The PDK used here is IHP SG13G2 with a modified .lib file: the timing, capacitance and power values were changed, while the .lef, .gds and wire RC files are unchanged. All results below are for the modified .lib, and differ from what the original PDK gives.

**config.mk**
```make
export PLATFORM = ihp-sg13g2
export DESIGN_NAME = pipeline_hazard_ctrl
export DESIGN_NICKNAME = d
export VERILOG_FILES = /design/src/rtl/pipeline_hazard_ctrl.sv
export SDC_FILE = /design/constraint.sdc
export NUM_CORES = 1
export LEC_CHECK = 0
export BUFFER_PORTS_ARGS = -buffer_cell sg13g2_buf_4
export CAP_MARGIN = 40
export CELL_PAD_IN_SITES_DETAIL_PLACEMENT = 0
export CELL_PAD_IN_SITES_GLOBAL_PLACEMENT = 1
export CORE_MARGIN = 20
export CORE_UTILIZATION = 25
export CTS_CLUSTER_DIAMETER = 40
export DETAILED_ROUTE_END_ITERATION = 8
export LIB_FILES = /design/modified/sg13g2_stdcell_typ_1p20V_25C.lib
export PLACE_DENSITY = 0.91
export SETUP_SLACK_MARGIN = 0.1
export SYNTH_ARGS = -nofsm -noshare
export SYNTH_HDL_FRONTEND = slang
export SYNTH_SLANG_ARGS = --single-unit
```
**constraint.sdc**
```tcl
create_clock -name clk -period 1.3 [get_ports clk]
set_input_delay 0.065 -clock clk [delete_from_list [all_inputs] [get_ports clk]]
set_output_delay 0.065 -clock clk [all_outputs]
set_load 0.01 [all_outputs]
```
**src/rtl/pipeline_hazard_ctrl.sv**
```systemverilog
// pipeline_hazard_ctrl
// Hazard and flow-control unit for the 5-stage core. It drives stall/flush of
// the PC, IF/ID and ID/EX registers for load-use bubbles, branch/trap
// redirects and multi-cycle (mul/div) EX freezes, guarded by a watchdog.
//
// Handshake note: there is no valid/ready channel here. mc_done_i is a
// 1-cycle pulse from the multi-cycle unit; mc_kill_o is a 1-cycle abort
// request that the unit must honour in the same cycle it is seen.
//
// Ports:
//   clk, rst_n              clock, synchronous active-low reset
//   id_rs1_i/id_rs2_i       source regs of the ID instruction (+ *_used_i)
//   ex_rd_i, ex_mem_read_i  destination / load flag of the EX instruction
//   ex_mc_start_i           EX instruction is mul/div, issued this cycle
//   mc_done_i               multi-cycle result valid pulse
//   ex_redirect_i, trap_i   taken branch/jump, exception/interrupt
//   pc_stall_o, if_id_stall_o, if_id_flush_o, id_ex_stall_o, id_ex_flush_o
//   mc_kill_o, mc_timeout_o multi-cycle abort / registered watchdog pulse
//   *_cnt_o                 performance counters (0 unless enabled)
//   state_dbg_o             current FSM state (0 = RUN, 1 = MC_WAIT)
//
// Optional feature macro: HAZARD_PERF_CNT_EN builds the three counters.
module pipeline_hazard_ctrl #(
  parameter int MC_TIMEOUT = 64,
  parameter int CNT_W      = 32
) (
  input  logic             clk,
  input  logic             rst_n,
  input  logic [4:0]       id_rs1_i,
  input  logic [4:0]       id_rs2_i,
  input  logic             id_rs1_used_i,
  input  logic             id_rs2_used_i,
  input  logic [4:0]       ex_rd_i,
  input  logic             ex_mem_read_i,
  input  logic             ex_mc_start_i,
  input  logic             mc_done_i,
  input  logic             ex_redirect_i,
  input  logic             trap_i,
  output logic             pc_stall_o,
  output logic             if_id_stall_o,
  output logic             if_id_flush_o,
  output logic             id_ex_stall_o,
  output logic             id_ex_flush_o,
  output logic             mc_kill_o,
  output logic             mc_timeout_o,
  output logic [CNT_W-1:0] lu_stall_cnt_o,
  output logic [CNT_W-1:0] mc_stall_cnt_o,
  output logic [CNT_W-1:0] flush_cnt_o,
  output logic             state_dbg_o
);

  localparam int WD_W = (MC_TIMEOUT > 2) ? $clog2(MC_TIMEOUT) : 1;

  typedef enum logic {
    ST_RUN     = 1'b0,
    ST_MC_WAIT = 1'b1
  } state_t;

  state_t          state_q, state_d;
  logic [WD_W-1:0] wd_cnt_q, wd_cnt_d;
  logic            mc_timeout_q, mc_timeout_d;
  logic            lu_hit;

  // rd==0 is x0 and can never carry a hazard.
  assign lu_hit = ex_mem_read_i && (ex_rd_i != 5'd0) &&
                  ((id_rs1_used_i && (id_rs1_i == ex_rd_i)) ||
                   (id_rs2_used_i && (id_rs2_i == ex_rd_i)));

  always_comb begin
    state_d       = state_q;
    wd_cnt_d      = wd_cnt_q;
    mc_timeout_d  = 1'b0;
    pc_stall_o    = 1'b0;
    if_id_stall_o = 1'b0;
    if_id_flush_o = 1'b0;
    id_ex_flush_o = 1'b0;
    mc_kill_o     = 1'b0;
    if (trap_i) begin
      if_id_flush_o = 1'b1;
      id_ex_flush_o = 1'b1;
      mc_kill_o     = (state_q == ST_MC_WAIT);
      state_d       = ST_RUN;
    end else if (state_q == ST_RUN) begin
      if (ex_redirect_i) begin
        if_id_flush_o = 1'b1;
        id_ex_flush_o = 1'b1;
      end else if (ex_mc_start_i) begin
        pc_stall_o    = 1'b1;
        if_id_stall_o = 1'b1;
        id_ex_flush_o = 1'b1;
        state_d       = ST_MC_WAIT;
        wd_cnt_d      = '0;
      end else if (lu_hit) begin
        pc_stall_o    = 1'b1;
        if_id_stall_o = 1'b1;
        id_ex_flush_o = 1'b1;
      end
    end else begin
      // MC_WAIT: done releases the freeze in the same cycle so the held ID
      // instruction advances on the next edge.
      if (mc_done_i) begin
        state_d = ST_RUN;
      end else begin
        pc_stall_o    = 1'b1;
        if_id_stall_o = 1'b1;
        id_ex_flush_o = 1'b1;
        if (wd_cnt_q == WD_W'(MC_TIMEOUT - 1)) begin
          mc_kill_o    = 1'b1;
          mc_timeout_d = 1'b1;
          state_d      = ST_RUN;
        end else begin
          wd_cnt_d = wd_cnt_q + WD_W'(1);
        end
      end
    end
  end

  always_ff @(posedge clk) begin
    if (!rst_n) begin
      state_q      <= ST_RUN;
      wd_cnt_q     <= '0;
      mc_timeout_q <= 1'b0;
    end else begin
      state_q      <= state_d;
      wd_cnt_q     <= wd_cnt_d;
      mc_timeout_q <= mc_timeout_d;
    end
  end

  assign id_ex_stall_o = 1'b0;
  assign mc_timeout_o  = mc_timeout_q;
  assign state_dbg_o   = state_q;

`ifdef HAZARD_PERF_CNT_EN
  logic [CNT_W-1:0] lu_cnt_q, lu_cnt_d;
  logic [CNT_W-1:0] mc_cnt_q, mc_cnt_d;
  logic [CNT_W-1:0] fl_cnt_q, fl_cnt_d;
  logic             lu_evt, mc_evt, fl_evt;

  assign lu_evt = (state_q == ST_RUN) && !trap_i && !ex_redirect_i &&
                  !ex_mc_start_i && lu_hit;
  // Any other PC stall comes from the multi-cycle freeze.
  assign mc_evt = pc_stall_o && !lu_evt;
  assign fl_evt = if_id_flush_o;

  always_comb begin
    lu_cnt_d = lu_cnt_q + (lu_evt ? CNT_W'(1) : CNT_W'(0));
    mc_cnt_d = mc_cnt_q + (mc_evt ? CNT_W'(1) : CNT_W'(0));
    fl_cnt_d = fl_cnt_q + (fl_evt ? CNT_W'(1) : CNT_W'(0));
  end

  always_ff @(posedge clk) begin
    if (!rst_n) begin
      lu_cnt_q <= '0;
      mc_cnt_q <= '0;
      fl_cnt_q <= '0;
    end else begin
      lu_cnt_q <= lu_cnt_d;
      mc_cnt_q <= mc_cnt_d;
      fl_cnt_q <= fl_cnt_d;
    end
  end

  assign lu_stall_cnt_o = lu_cnt_q;
  assign mc_stall_cnt_o = mc_cnt_q;
  assign flush_cnt_o    = fl_cnt_q;
`else
  assign lu_stall_cnt_o = '0;
  assign mc_stall_cnt_o = '0;
  assign flush_cnt_o    = '0;
`endif

endmodule

```
**ihp-sg13g2_excerpts/config.mk**
```make
# Excerpt of ihp-sg13g2/config.mk
# The design's config.mk overrides what is set with ?=.
export DONT_USE_CELLS += \
sg13g2_lgcp_1 \
sg13g2_sighold \
sg13g2_slgcp_1 \
sg13g2_dfrbp_2
export CORE_MARGIN ?= 17.5
export PLACE_DENSITY ?= 0.65
export MIN_ROUTING_LAYER    ?= Metal2
export MAX_ROUTING_LAYER    ?= Metal5
```
**ihp-sg13g2_excerpts/tech.lef**
```lef
# Excerpt of ihp-sg13g2/lef/sg13g2_tech.lef
LAYER Metal1
  TYPE ROUTING ;
  DIRECTION HORIZONTAL ;
  PITCH 0.42 ;
  WIDTH 0.16 ;
END Metal1
LAYER Metal2
  TYPE ROUTING ;
  DIRECTION VERTICAL ;
  PITCH 0.48 ;
  WIDTH 0.20 ;
END Metal2
LAYER Metal3
  TYPE ROUTING ;
  DIRECTION HORIZONTAL ;
  PITCH 0.42 ;
  WIDTH 0.20 ;
END Metal3
LAYER Metal4
  TYPE ROUTING ;
  DIRECTION VERTICAL ;
  PITCH 0.48 ;
  WIDTH 0.20 ;
END Metal4
LAYER Metal5
  TYPE ROUTING ;
  DIRECTION HORIZONTAL ;
  PITCH 0.42 ;
  WIDTH 0.20 ;
END Metal5
# Excerpt of ihp-sg13g2/lef/sg13g2_stdcell.lef
SITE CoreSite
  CLASS CORE ;
  SIZE 0.48 BY 3.78 ;
END CoreSite
```
**ihp-sg13g2_excerpts/setRC.tcl**
```tcl
# Excerpt of ihp-sg13g2/setRC.tcl
# Resistance in kohm and capacitance in pF, per um of wire. Final timing uses extracted values instead.
set_layer_rc -layer Metal2 -resistance 2.53519E-03 -capacitance 1.69121E-04
set_layer_rc -layer Metal3 -resistance 1.54329E-03 -capacitance 1.82832E-04
set_layer_rc -layer Metal4 -resistance 6.31424E-04 -capacitance 1.66454E-04
set_layer_rc -layer Metal5 -resistance 6.84051E-04 -capacitance 8.57431E-05
set_wire_rc -signal -resistance 2.07259E-03 -capacitance 1.73072E-04
set_wire_rc -clock -resistance 2.48603E-03 -capacitance 1.44812E-04
```
**ihp-sg13g2_excerpts/modified/cells.lib**
```liberty
/* modified .lib: these are not the original PDK's values */
/* An excerpt, not the whole library; the values are the modified ones that the flow read. Cells:
   for some kinds of gate, the type with the most instances after synthesis of run 1. Some cells of
   the worst setup path after layout of run 1 are included. Delay tables are given for some arcs of
   that path, cut to the rows and columns near its slews and loads. The other tables are samples,
   cut to their first index points. Other cells, attributes and tables are omitted. */
/* /design/modified/sg13g2_stdcell_typ_1p20V_25C.lib (modified) */
library (sg13g2_stdcell_typ_1p20V_25C) {
  delay_model : table_lookup;
  capacitive_load_unit (1,pf);
  leakage_power_unit : "1pW";
  time_unit : "1ns";
  voltage_unit : "1V";
  nom_voltage : 1.2;
  power_lut_template (POWER_7x7ds1) {
    variable_1 : input_transition_time;
    variable_2 : total_output_net_capacitance;
  }
  lu_table_template (TIMING_DELAY_7x7ds1) {
    variable_1 : input_net_transition;
    variable_2 : total_output_net_capacitance;
  }
  power_lut_template (passive_POWER_7x1ds1) {
    variable_1 : input_transition_time;
  }
  cell (sg13g2_a21oi_1) {
    area : 9.072;
    cell_leakage_power : 147.675;
    pin (Y) {
      direction : "output";
      function : "!((A1*A2)+B1)";
      timing () {
        related_pin : "A1";
        timing_sense : negative_unate;
        timing_type : combinational;
        cell_rise (TIMING_DELAY_7x7ds1) {
          index_1 ("0.0186, 0.0966");
          index_2 ("0.001, 0.0234");
          values ( \
            "0.0445647, 0.169768", \
            "0.0690154, 0.200604" \
          );
        }
      }
    }
    pin (A1) {
      direction : "input";
      capacitance : 0.00262211;
    }
    pin (A2) {
      direction : "input";
      capacitance : 0.00265306;
    }
    pin (B1) {
      direction : "input";
      capacitance : 0.00250411;
    }
  }
  cell (sg13g2_and2_1) {
    area : 9.072;
    cell_leakage_power : 319.255;
    pin (X) {
      direction : "output";
      function : "(A*B)";
      timing () {
        related_pin : "B";
        timing_sense : positive_unate;
        timing_type : combinational;
        cell_rise (TIMING_DELAY_7x7ds1) {
          index_1 ("0.0186, 0.0966");
          index_2 ("0.001, 0.0234, 0.039");
          values ( \
            "0.0687385, 0.135516, 0.177798", \
            "0.0987285, 0.166272, 0.208608" \
          );
        }
      }
    }
    pin (A) {
      direction : "input";
      capacitance : 0.00269511;
    }
    pin (B) {
      direction : "input";
      capacitance : 0.00268829;
    }
  }
  cell (sg13g2_and4_2) {
    area : 16.3296;
    pin (X) {
      direction : "output";
      function : "(A*B*C*D)";
      timing () {
        related_pin : "D";
        timing_sense : positive_unate;
        timing_type : combinational;
        cell_rise (TIMING_DELAY_7x7ds1) {
          index_1 ("0.0186, 0.0966, 0.174");
          index_2 ("0.001, 0.0468");
          values ( \
            "0.16295, 0.258933", \
            "0.190702, 0.287046", \
            "0.211763, 0.308883" \
          );
        }
      }
    }
    pin (A) {
      direction : "input";
      capacitance : 0.00251609;
    }
    pin (B) {
      direction : "input";
      capacitance : 0.00264213;
    }
    pin (C) {
      direction : "input";
      capacitance : 0.00263981;
    }
    pin (D) {
      direction : "input";
      capacitance : 0.00264693;
    }
  }
  cell (sg13g2_buf_1) {
    area : 7.2576;
    cell_leakage_power : 232.769;
    pin (X) {
      direction : "output";
      function : "A";
      internal_power () {
        related_pin : "A";
        rise_power (POWER_7x7ds1) {
          index_1 ("0.0186, 0.0966, 0.174");
          index_2 ("0.001, 0.0234, 0.039");
          values ( \
            "0.00611443, 0.00655313, 0.00654186", \
            "0.00582406, 0.00618365, 0.00626582", \
            "0.00586471, 0.0061285, 0.00613772" \
          );
        }
      }
    }
    pin (A) {
      direction : "input";
      capacitance : 0.00205968;
    }
  }
  cell (sg13g2_buf_4) {
    area : 14.5152;
    pin (X) {
      direction : "output";
      function : "A";
      timing () {
        related_pin : "A";
        timing_sense : positive_unate;
        timing_type : combinational;
        cell_rise (TIMING_DELAY_7x7ds1) {
          index_1 ("0.0186, 0.0966");
          index_2 ("0.001, 0.0936");
          values ( \
            "0.0403917, 0.083489", \
            "0.0641603, 0.107932" \
          );
        }
      }
    }
    pin (A) {
      direction : "input";
      capacitance : 0.00336896;
    }
  }
  cell (sg13g2_dfrbpq_1) {
    area : 48.9888;
    cell_leakage_power : 1097.61;
    pin (Q) {
      direction : "output";
      function : "IQ";
      timing () {
        related_pin : "CLK";
        timing_sense : non_unate;
        timing_type : rising_edge;
        cell_rise (TIMING_DELAY_7x7ds1) {
          index_1 ("0.0186, 0.0966");
          index_2 ("0.0234, 0.039");
          values ( \
            "0.208263, 0.24898", \
            "0.24412, 0.284946" \
          );
        }
      }
    }
    pin (CLK) {
      direction : "input";
      capacitance : 0.00299125;
      internal_power () {
        rise_power (passive_POWER_7x1ds1) {
          index_1 ("0.0186, 0.0966");
          values ( \
            "0.00994212, 0.00959445" \
          );
        }
      }
    }
    pin (D) {
      direction : "input";
      capacitance : 0.00153319;
    }
    pin (RESET_B) {
      direction : "input";
      capacitance : 0.00549359;
    }
    ff (IQ,IQN) {
      clear : "RESET_B'";
      clocked_on : "CLK";
      next_state : "D";
    }
  }
  cell (sg13g2_inv_1) {
    area : 5.4432;
    cell_leakage_power : 111.516;
    pin (Y) {
      direction : "output";
      function : "!(A)";
      timing () {
        related_pin : "A";
        timing_sense : negative_unate;
        timing_type : combinational;
        cell_rise (TIMING_DELAY_7x7ds1) {
          index_1 ("0.0186, 0.0966");
          index_2 ("0.001, 0.0234");
          values ( \
            "0.0152179, 0.0628237", \
            "0.0294767, 0.0942605" \
          );
        }
      }
    }
    pin (A) {
      direction : "input";
      capacitance : 0.00237998;
    }
  }
  cell (sg13g2_nand3_1) {
    area : 9.072;
    cell_leakage_power : 113.34;
    pin (Y) {
      direction : "output";
      function : "!(A*B*C)";
      timing () {
        related_pin : "C";
        timing_sense : negative_unate;
        timing_type : combinational;
        cell_fall (TIMING_DELAY_7x7ds1) {
          index_1 ("0.0186, 0.0966");
          index_2 ("0.001, 0.0234");
          values ( \
            "0.0417203, 0.140534", \
            "0.0605118, 0.163347" \
          );
        }
      }
    }
    pin (A) {
      direction : "input";
      capacitance : 0.00224622;
    }
    pin (B) {
      direction : "input";
      capacitance : 0.0023474;
    }
    pin (C) {
      direction : "input";
      capacitance : 0.00232375;
    }
  }
  cell (sg13g2_nor3_1) {
    area : 9.072;
    cell_leakage_power : 177.807;
    pin (Y) {
      direction : "output";
      function : "!(A+B+C)";
      timing () {
        related_pin : "A";
        timing_sense : negative_unate;
        timing_type : combinational;
        cell_rise (TIMING_DELAY_7x7ds1) {
          index_1 ("0.0186, 0.0966, 0.174");
          index_2 ("0.001, 0.0234");
          values ( \
            "0.0575749, 0.206702", \
            "0.076755, 0.227238", \
            "0.0884033, 0.243512" \
          );
        }
      }
    }
    pin (A) {
      direction : "input";
      capacitance : 0.00295076;
    }
    pin (B) {
      direction : "input";
      capacitance : 0.00296181;
    }
    pin (C) {
      direction : "input";
      capacitance : 0.00284078;
    }
  }
  cell (sg13g2_o21ai_1) {
    area : 9.072;
    cell_leakage_power : 179.829;
    pin (Y) {
      direction : "output";
      function : "!((A1+A2)*B1)";
      timing () {
        related_pin : "A2";
        timing_sense : negative_unate;
        timing_type : combinational;
        cell_rise (TIMING_DELAY_7x7ds1) {
          index_1 ("0.0966, 0.174");
          index_2 ("0.001, 0.0234");
          values ( \
            "0.0553754, 0.158755", \
            "0.0683815, 0.180681" \
          );
        }
      }
    }
    pin (A1) {
      direction : "input";
      capacitance : 0.00276467;
    }
    pin (A2) {
      direction : "input";
      capacitance : 0.00273929;
    }
    pin (B1) {
      direction : "input";
      capacitance : 0.0026319;
    }
  }
  cell (sg13g2_or4_1) {
    area : 14.5152;
    cell_leakage_power : 244.495;
    pin (X) {
      direction : "output";
      function : "(A+B+C+D)";
      timing () {
        related_pin : "A";
        timing_sense : positive_unate;
        timing_type : combinational;
        cell_rise (TIMING_DELAY_7x7ds1) {
          index_1 ("0.0186, 0.0966");
          index_2 ("0.001, 0.0234");
          values ( \
            "0.070252, 0.142679", \
            "0.115055, 0.187323" \
          );
        }
      }
    }
    pin (A) {
      direction : "input";
      capacitance : 0.00194089;
    }
    pin (B) {
      direction : "input";
      capacitance : 0.00187286;
    }
    pin (C) {
      direction : "input";
      capacitance : 0.00184829;
    }
    pin (D) {
      direction : "input";
      capacitance : 0.00178672;
    }
  }
  cell (sg13g2_tiehi) {
    area : 7.2576;
    cell_leakage_power : 111.487;
    pin (L_HI) {
      direction : "output";
      function : "1";
    }
  }
  cell (sg13g2_xor2_1) {
    area : 14.5152;
    cell_leakage_power : 284.618;
    pin (X) {
      direction : "output";
      function : "(A^B)";
      timing () {
        related_pin : "A";
        timing_sense : non_unate;
        timing_type : combinational;
        cell_rise (TIMING_DELAY_7x7ds1) {
          index_1 ("0.0186, 0.0966");
          index_2 ("0.001, 0.0234, 0.039");
          values ( \
            "0.0505045, 0.163974, 0.241688", \
            "0.0751121, 0.19244, 0.270407" \
          );
        }
      }
      internal_power () {
        related_pin : "B";
        rise_power (POWER_7x7ds1) {
          index_1 ("0.0186, 0.0966");
          index_2 ("0.001, 0.0234, 0.039");
          values ( \
            "0.0071989, 0.00677472, 0.00655542", \
            "0.00649292, 0.00643668, 0.00629499" \
          );
        }
      }
    }
    pin (A) {
      direction : "input";
      capacitance : 0.00499838;
    }
    pin (B) {
      direction : "input";
      capacitance : 0.00446798;
    }
  }
}
```
Results with the modified .lib:
# After elaboration in Yosys (flattened, before gate mapping)
# Index checks and enable logic that the tools add are counted.
# Widths: inputs -> output; s select.
# totals
output_inout_bits	104
word_cells	47
reg_bits	8
# classes
bitwise	2
eq_ne	6
muxes	26
n_addsub	1
n_reduce_logical	9
# ops
operator	n
$mux 6	5
$mux 1	21
$eq 5x5->1	2
$add 6x1->6 const B	1
$eq 6x6->1 const B	1
$reduce_and 5->1	1
$reduce_bool 5->1	1
$logic_and 1x1->1	4
$ne 2x2->1 const B	2
$ne 2x1->1 const B	1
$not 1->1	2
$reduce_bool 2->1	1
$reduce_or 2->1	1
$logic_or 1x1->1	1

# Logic depth before layout (Yosys ltp)
# Gate-level depths: netlist of run 1.
# logic_depth
ltp_word	9
ltp_mapped	5

# Worst setup path before layout of run 1
# Ideal clock, no wire load.
# synth_timing
path_type	reg2reg
start	reg wd_cnt_q[0]
end	reg wd_cnt_q[4]
slack_ps	528
required_time_ps	1185
n_path_buf	0
synth_period_minus_slack_ps	772
stages_incl_launch_ff	5
t_arrival_ps	657
path_cell_list	dfrbpq_1 > and4_2 > and4_1 > nor3_1 > nor3_2
# synth_between
elab_chain_len	4
elab_cells_between_ends	7
cone_classes	add/sub: 1; eq/ne: 2; mux: 3; reduce/logical: 1
# synth_lines
item	line_no	source
start, declared	60	logic [WD_W-1:0] wd_cnt_q, wd_cnt_d;
start signal, assigned	125	wd_cnt_q <= wd_cnt_d;
$add 6x1->6	112	wd_cnt_d = wd_cnt_q + WD_W'(1);
$mux 6	107	if (wd_cnt_q == WD_W'(MC_TIMEOUT - 1)) begin
$mux 6	101	if (mc_done_i) begin
$mux 6	83	end else if (state_q == ST_RUN) begin
# Parallel ways exist; a longest one is shown, timed or not. The select of a mux whose other input is x is not followed.
# A chain may end at the register's enable or synchronous reset.

# Worst setup path after layout of run 1
# layout_timing
start	reg wd_cnt_q[0]
end	out mc_kill_o
# layout_between
elab_chain_len	5
# layout_lines
item	line_no	source
$eq 6x6->1	107	
$mux 1	107	
$mux 1	101	
$mux 1	83	
$mux 1	78	if (trap_i) begin
end, declared	44	output logic mc_kill_o,
# Every way passes these cells.

# Use of the excerpt's cells after synthesis of run 1
# synth_cells_by_type
cell_type	n	total_area_um2
buf_1	100	725.8
a21oi_1	10	90.7
inv_1	9	49.0
dfrbpq_1	8	391.9
xor2_1	8	116.1
nor3_1	8	72.6
o21ai_1	8	72.6
and2_1	3	27.2
nand3_1	3	27.2
and4_2	1	16.3
or4_1	1	14.5
tiehi	1	7.3
types not in the excerpt (14)	26	295.6
all cells	186	1906.8

# Slew, load and delay along the final worst setup path of run 1
# Extracted parasitics: loads include the wires, and delays are computed at the effective capacitance, not at the whole load.
# layout_path_start
path_type	reg2out
launch_clk_at_ns	0.0885
# layout_arcs
cell_type	arc	edges	wire_delay_in_ns	input_slew_ns	load_cap_pF	arc_delay_ns	out_arrival_ns
dfrbpq_1	CLK->Q	rise->rise	0.0000	0.0203	0.0234	0.2090	0.2975
and4_2	D->X	rise->rise	0.0003	0.0951	0.0191	0.2282	0.5260
nand3_1	C->Y	rise->fall	0.0002	0.0693	0.0140	0.1125	0.6387
o21ai_1	A2->Y	fall->rise	0.0001	0.1010	0.0043	0.0712	0.7101
and2_1	B->X	rise->rise	0.0000	0.0553	0.0045	0.0932	0.8033
buf_4	A->X	rise->rise	0.0000	0.0318	0.0165	0.0516	0.8549
# layout_path_end
t_arrival_ns	0.8552
required_time_ns	1.2350
slack_ns	0.3798

Results with the modified .lib:
==> results.cfg, run 1 <==
[synth]
ys_ff_latch = 8
ys.flop_type = dfrbpq_1
synth_cell_types = 26
synth_area_per_cell_sq_um = 10.3
synthesis.area_sq_mm = 0.00191
yosys.area.top_type = buf_1
yosysWarnings = 1
synthCells = 186
yosysTopAreaCellShare_pct = 38.1
ys_top_cells_by_area = buf_1 (38%), dfrbpq_1 (21%), xor2_1 (6.1%)
yosysSeqAreaShare_pct = 20.6

[power]
power_density_mw_per_mm2 = 258
p_leak_nw = 589
p_total_mw = 0.626
ir_drop_uv = 2000

[floorplan]
die_w_microns = 127
die-area_sq_mm = 0.0162
num_io_pins = 128
core_area_sq_mm = 0.00722
start_util_pct = 26.4
die_h_microns = 127
fp-row-count = 22
taps = 0

[routing]
drtIter0Drc = 30
drtAntennaViolNets = 0
drc_errors = 0
wl_mm = 5.32
drt-pass1-iter-count = 4
wl_per_cell_microns = 23.8
vias_per_cell = 3.82
vias = 856

[sta]
final.period_utilization_pct = 70.8
fin_ws_ns = 0.380
slew_headroom_pct = 92.3
grt_setup_unrepaired = no
hold_viol = 0
setup_violations = 0
worst_pin_slew_ns = 0.194
fin_skew_ns = 0.000668
whs_ns = 0.0673
fin_crit_ns = 0.920
slew_viol_final = 0
timing.fmax_mhz = 1090
drv_fanout = 0
fin_tns_setup_ns = 0

[setup_path]
cp.arrival_ns = 0.86
crit_start = wd_cnt_q[0]
path_class = reg -> out
startpoint_type = flop
cp-end-kind = primary output
reg2reg_depth = 4
rrSetupSlack_ns = 0.43
cp_max_fo = 5
timing.rr.start = wd_cnt_q[0]
critPathRequiredTime_ns = 1.24

[global_routing]
antenna_found_initial = 0
grt_pass1_wl_mm = 7.41
grtUsageTotal_pct = 4.32
grtUsagemetal4_pct = 0
busiest_layer = Metal2
grt_max_degree = 9
grtUsagemetal3_pct = 6.82
use_metal2_pct = 11.0
overflow = 0
grt_pass1_vias = 969

[finish]
fin_nets = 250
drive_above_1_share_pct = 17.9
num_antenna_cells = 0
fin_area_sq_mm = 0.00242
finish.utilization_pct = 33.5
syn2layout_area_growth_pct = 27.0
finalNonFillerCells = 224

[clock_network]
cts_sinks = 8
cts_buffer_depth = 2
htreeDepth = 1
root_buffer = buf_4
clk_pin_slew_ns = 0.02
clk_latency_ns = 0.09
cts_resized = 0
cts_buffers = 3
cts_setup_buffers = 0
tritoncts = built
holdBufCountCts = 0

[place]
globalplace.congestion = 0.578
placed_cells = 221
pre_cts_ws_ns = 0.451
place_hpwl_mm = 4.87
placed_area_sq_mm = 0.00238
io_buffers = 30

[run]
cap_violations = 0

[worst_hold_path]
whs_path_depth = 2
holdCritPathClass = in -> reg
worstHoldStart = trap_i

[outcome]
status = finished, final reports clean
[cell families (layout without fill, tap and decap cells)]
family                    after synthesis  in the layout  synth area share [%]
xor gates and xnor gates               10             10                  7.61
DFF                                     8              8                  20.6
buffers and inverters                 109             44                  40.6
and+or+nand+nor                        31             31                  16.7
other                                   2            105                 0.761
AOI/OAI and AO/OA                      26             26                  13.8
[where the power goes]
group	internal, mW	switching, mW
logic	0.0658	0.109
registers	0.303	0.00161
clock network	0.0904	0.0553
total	0.459	0.166
[per-layer routing]
metal	share of wire, %	wire length, microns
Metal2	56	3010
Metal3	43	2280
Metal4	0.60	32
Metal5	0	0
[synthesized netlist by cell type (2+ instances only)]
master / n
nand3_1: 3
nor3_2: 2
o21ai_1: 8
a21oi_1: 10
and2_1: 3
nand2_1: 2
a22oi_1: 4
xor2_1: 8
dfrbpq_1: 8
xnor2_1: 2
nand2b_1: 2
nor3_1: 8
a21oi_2: 3
nor4_1: 4
buf_1: 100
inv_1: 9
[registers in the layout (all words and copies together), names as in the netlist]
signal / flops
mc_timeout_o: 1
state_dbg_o: 1
wd_cnt_q: 6
[critical path, cell delays in order (launching register included)]
cell and delay, ns:
dfrbpq_1 0.21, and4_2 0.23, nand3_1 0.11, o21ai_1 0.07, and2_1 0.09, buf_4 0.05
[final cells by class]
type,instances,area [sq um]
repair buffers,32,450
clock buffers,3,43.5
tie cells,105,762
inverters,9,49.0
fillers,500,4800
flip-flops and latches,8,392
multi-input cells,67,726
[final timing paths]
check / end
max: mc_kill_o
min: state_dbg_o
max reg2reg: wd_cnt_q[3]
min reg2reg: wd_cnt_q[5]
[layout by cell type, fill, tap and decap left out, types with 2 or more instances in the layout]
cell	n
buf_1	2
inv_1	9
a21oi_1	10
xnor2_1	2
a21oi_2	3
nand3_1	3
tielo	97
dfrbpq_1	8
nor3_2	2
nor3_1	8
tiehi	8
and2_1	3
o21ai_1	8
buf_4	33
xor2_1	8
nor4_1	4
a22oi_1	4
nand2b_1	2
nand2_1	2
(Power assumes the default switching activity.)
==> inputs of run 2 (changes only) <==
- ABC_AREA: default -> 1
- CORE_UTILIZATION: 25 -> 22
- PLACE_DENSITY: 0.91 -> 0.85
- clock period: 1.3 -> 0.8 ns (I/O delays scaled with it)
Results with the modified .lib:
==> run 2 against run 1 <==
Effect of this change: non-clock buffer count is 18 higher; flip-flop and latch count stayed put; critical endpoint is now wd_cnt_q[3]; synthesized cell count is 22% higher; register-to-register slack worse by 0.38 ns; global-route usage is 0.38 points lower.
==> results.cfg, run 2 <==
[global_routing]
antenna_found_initial = 0
grt_pass1_wl_mm = 7.98
overflow = 0
grt_pass1_vias = 1134
grtUsageTotal_pct = 3.95
grt_max_degree = 9

[sta]
fin_skew_ns = 0.00348
timing.fmax_mhz = 1330
worst_pin_slew_ns = 0.141
grt_setup_unrepaired = yes
fin_crit_ns = 0.753
slew_headroom_pct = 94.4
final.period_utilization_pct = 94.2
setup_violations = 0
whs_ns = 0.0615
hold_viol = 0
drv_fanout = 0
fin_tns_setup_ns = 0
fin_ws_ns = 0.0466
slew_viol_final = 0

[finish]
regMostFlops = wd_cnt_q
seqCellArea_sq_um = 397
finish.utilization_pct = 31.4
syn2layout_area_growth_pct = 33.3
num_antenna_cells = 0
multi_input_area_sq_um = 804
drive_above_1_share_pct = 19.3
final_cell_mix = tielo (97), nand2_1 (35), buf_4 (33)
final_common_cell = tielo
fin_nets = 311
fin_area_sq_mm = 0.00274
largest_reg_flops = 6
finalNonFillerCells = 285
nFillCells = 608

[setup_path]
path_class = reg -> reg
startpoint_type = flop
cp-end-kind = flop
cp_max_fo = 2
cp.arrival_ns = 0.74
critPathRequiredTime_ns = 0.78

[routing]
vias_per_cell = 3.62
drt-pass1-iter-count = 4
drc_errors = 0
drtAntennaViolNets = 0
wl_per_cell_microns = 20.1
vias = 1033
drtIter0Drc = 22
wl_mm = 5.72

[synth]
synthCells = 227
ys.flop_type = dfrbpq_1
yosys.area.top_type = buf_1
yosysSeqAreaShare_pct = 19.1
ys_top_cells_by_area = buf_1 (35%), dfrbpq_1 (19%), nand2_1 (13%)
synthTopCellsByCount = buf_1 (98), nand2_1 (37), inv_1 (23), nor2_1 (12), o21ai_1 (11)
ys_ff_latch = 8
synth.most_common_cell = buf_1
synth_cell_types = 19
yosysTopAreaCellShare_pct = 34.6
yosysWarnings = 1
synthesis.area_sq_mm = 0.00205
synth_area_per_cell_sq_um = 9.05

[clock_network]
tritoncts = built
clk_pin_slew_ns = 0.02
htreeDepth = 1
cts_sinks = 8
holdBufCountCts = 0
clk_latency_ns = 0.09
cts_buffer_depth = 2
root_buffer = buf_4
cts_buffers = 3

[power]
power_density_mw_per_mm2 = 381
p_leak_nw = 725
p_total_mw = 1.04
ir_drop_uv = 2020

[floorplan]
die_w_microns = 137
die_h_microns = 137
fp-row-count = 24
start_util_pct = 23.6
taps = 0
die-area_sq_mm = 0.0187
core_area_sq_mm = 0.00871
num_io_pins = 128

[place]
placed_cells = 265
globalplace.congestion = 0.553
io_buffers = 30
place_hpwl_mm = 5.05
placed_area_sq_mm = 0.00255
pre_cts_ws_ns = 0.0416

[worst_hold_path]
holdCritPathClass = in -> reg

[run]
cap_violations = 0

[outcome]
status = finished, final reports clean
==> run 2: changes by cell type in the layout (fill, tap and decap cells not counted), moves of 4 or more <==
cell	delta
inv_1	+14
buf_1	+16
a21oi_1	-10
a22oi_1	-4
nor2b_1	+5
nor4_1	-4
xor2_1	-7
nand2_2	+10
nor3_1	-6
nand2_1	+33
nand3_1	+5
nor2_1	+11
==> run 2: per-layer routing <==
layer	vias up	share of wire, %	wire length, microns	track usage [%]
Metal1	599	-	-	-
Metal5	-	0	0	0
Metal2	425	56	3180	10.4
Metal3	9	44	2500	5.95
Metal4	0	0.80	46	0
==> run 2: what timing repair did <==
| item | 4_1_cts | 5_1_grt |
|---|---|---|
| resized for setup | 1 | 5 |
| setup buffers | 12 | 5 |
| pin swaps | 3 | 7 |
| cloned | 0 | 0 |
| endpoints found under the setup margin | 6 | 11 |
==> run 2: kinds of logic after synthesis <==
kind of cell	count (synthesis)	share of synthesized area, %
other	2	0.707
and+or+nand+nor	79	31.5
xor gates and xnor gates	1	0.707
AOI/OAI and AO/OA	13	6.18
DFF	8	19.1
buffers and inverters	124	41.8
==> run 2: critical path, stage by stage (launching register included) <==
cell	delay [ns]
dfrbpq_2	0.17
nand2_2	0.05
nor2_2	0.05
buf_1	0.04
buf_1	0.04
buf_1	0.03
buf_1	0.03
buf_1	0.04
o21ai_1	0.03
nor2_1	0.05
nand3_1	0.06
nand2_2	0.03
nand2_2	0.03
inv_2	0.01
==> run 2: final timing paths <==
path / depth (start not counted) / endpoint / slack [ns] / startpoint
setup / recovery: 13 / wd_cnt_q[3] / 0.05 / wd_cnt_q[1]
hold / removal: 3 / wd_cnt_q[4] / 0.06 / rst_n
setup reg to reg: 13 / wd_cnt_q[3] / 0.05 / wd_cnt_q[1]
hold reg to reg: 4 / wd_cnt_q[2] / 0.28 / wd_cnt_q[2]
==> run 2: area by class of cell <==
type / instances / area share (%)
clock buffers: 3 / 1.59
inverters: 26 / 5.37
multi-input cells: 93 / 29.4
flip-flops and latches: 8 / 14.5
tie cells: 105 / 27.8
repair buffers: 50 / 21.3
==> run 2: where the power goes <==
group / internal, mW / total, mW / switching [mW]
Combinational: 0.107 / 0.298 / 0.191
Sequential: 0.498 / 0.500 / 0.00185
Clock: 0.147 / 0.245 / 0.0973
Total: 0.753 / 1.04 / 0.290
==> inputs of run 3 (changes only) <==
- CORE_ASPECT_RATIO: default -> 0.6
Results with the modified .lib:
==> run 3 against run 2 <==
Effect of this change: via count is 5.0% lower; non-clock buffer count is 4 lower; critical path depth is 1 lower; critical path type unchanged.
==> results.cfg, run 3 (same netlist as run 2, synthesis figures left out) <==
[outcome]
status = finished, final reports clean

[power]
pwr-share-comb_pct = 29.0
switching_share_pct = 27.7
p_clk_share_pct = 23.2
ir_drop_uv = 17600
p_int_mw = 0.754
power.switching_mw = 0.289
power_density_mw_per_mm2 = 384
p_leak_nw = 752
p_seq_share_pct = 47.9

[setup_path]
critical_path.max_stage_delay_ns = 0.17
cp.arrival_ns = 0.71
crit_buf_inv = 1
cpLargestDelayFamily = simple AND/OR/NAND/NOR gates
path_cells = nand2_2, nor2_2, nand2_2, nor2b_2, nand2_2, nand2_2, o21ai_1, nand2_2, nand2_2, nand2_2, nand2_2, inv_2
path_class = reg -> reg
cp_common_cell = nand2_2
cp-end-kind = flop
cp_max_fo = 8
critical_path.slowest_cell = dfrbpq_2
startpoint_type = flop
critPathRequiredTime_ns = 0.79

[sta]
fin_skew_ns = 0.00165
grt_setup_unrepaired = yes
slew_headroom_pct = 96.1
setup_violations = 0
fin_crit_ns = 0.724
hold_viol = 0
timing.fmax_mhz = 1380
slew_viol_final = 0
fin_tns_setup_ns = 0
worst_pin_slew_ns = 0.0974
final.period_utilization_pct = 90.5
drv_fanout = 0

[global_routing]
antenna_found_initial = 0
grtUsageTotal_pct = 3.90
grt_max_degree = 9
overflow = 0
grt_pass1_wl_mm = 8.11
grt_pass1_vias = 1082

[finish]
final_cell_mix = tielo (97), buf_4 (33), nand2_1 (31)
syn2layout_area_growth_pct = 32.4
nFillCells = 644
largest_reg_flops = 6
num_antenna_cells = 0
fin_nets = 307
regMostFlops = wd_cnt_q
drive_above_1_share_pct = 21.0
final_common_cell = tielo
fin_area_sq_mm = 0.00272

[clock_network]
tritoncts = built
cts_sinks = 8
cts_buffer_depth = 2
cts_buffers = 3
clk_pin_slew_ns = 0.02
htreeDepth = 1
clk_latency_ns = 0.09
root_buffer = buf_4

[run]
cap_violations = 0

[routing]
drc_errors = 0
drtIter0Drc = 25
wl_per_cell_microns = 20.6
drt-pass1-iter-count = 4
wl_mm = 5.79
drtAntennaViolNets = 0
vias = 981
vias_per_cell = 3.49

[floorplan]
num_io_pins = 128
taps = 0
fp-row-count = 19
die_h_microns = 115
die-area_sq_mm = 0.0189
die_w_microns = 165
start_util_pct = 23.0
core_area_sq_mm = 0.00893

[place]
io_buffers = 30
place_hpwl_mm = 5.21
placed_area_sq_mm = 0.00255
globalplace.congestion = 0.509

[worst_hold_path]
holdCritPathClass = in -> reg
run 3: changes by cell type in the layout (fill, tap and decap cells not counted), sizes merged:
cell / change
buf: -4
run 3: timing repair:
item / 4_1_cts / 5_1_grt
setup buffers: 12 / 1
hold buffers: 0 / 0
pin swaps: 3 / 6
gates resized for setup: 1 / 8
setup endpoints to repair: 7 / 10
run 3: final cells by class:
class	instances	area [sq um]	share of cell area (%)
multi-input combinational	93	815	30.0
tie	105	762	28.0
timing repair buffer	46	557	20.5
sequential	8	396	14.5
inverter	26	147	5.40
clock buffer	3	43.5	1.60
run 3: path summary, 6_finish.rpt:
kind	startpoint	end	slack [ns]	cells after the start
min reg2reg	wd_cnt_q[2]	wd_cnt_q[2]	0.28	4
max reg2reg	wd_cnt_q[0]	wd_cnt_q[3]	0.08	12
min	rst_n	wd_cnt_q[4]	0.06	3
max	wd_cnt_q[0]	wd_cnt_q[3]	0.08	12
run 3: worst register-to-register path, stage delays in order, from the launching register on:
cell	delay (ns)
dfrbpq_2	0.17
nand2_2	0.05
nor2_2	0.05
nand2_2	0.04
nor2b_2	0.05
nand2_2	0.04
nand2_2	0.02
o21ai_1	0.04
nand2_2	0.07
nand2_2	0.04
nand2_2	0.02
nand2_2	0.03
inv_2	0.02
run 3: metal layers:
metal | vias up | global-route usage (%) | routed length [microns]
Metal5 | - | 0 | 0
Metal2 | 376 | 10.8 | 3520
Metal4 | 0 | 0 | 52
Metal1 | 597 | - | -
Metal3 | 8 | 5.55 | 2220
run 3: stage by stage:
stage | instances | worst slack, ns | power (mW) | hold slack [ns] | util (%)
2_1_floorplan | 330 | 0.0916 | 0.757 | 0.102 | -
3_3_place_gp | 265 | 0.0598 | 0.771 | 0.155 | 28.6
3_5_place_dp | 265 | 0.0251 | 0.772 | 0.157 | 28.6
4_1_cts | 280 | 0.0764 | 1.03 | 0.0599 | 30.1
5_1_grt | 281 | 0.0102 | 1.12 | 0.0615 | 30.5
6_report | 281 | 0.0761 | 1.04 | 0.0613 | 30.5
run 3: power groups by stage:
| stage | clock network (mW) | registers (mW) | logic, mW |
|---|---|---|---|
| after floorplan | 0 | 0.504 | 0.252 |
| after global placement | 0 | 0.503 | 0.267 |
| after detailed placement | 0 | 0.504 | 0.268 |
| after CTS | 0.252 | 0.500 | 0.276 |
| after global routing | 0.268 | 0.500 | 0.348 |
| final | 0.242 | 0.500 | 0.302 |
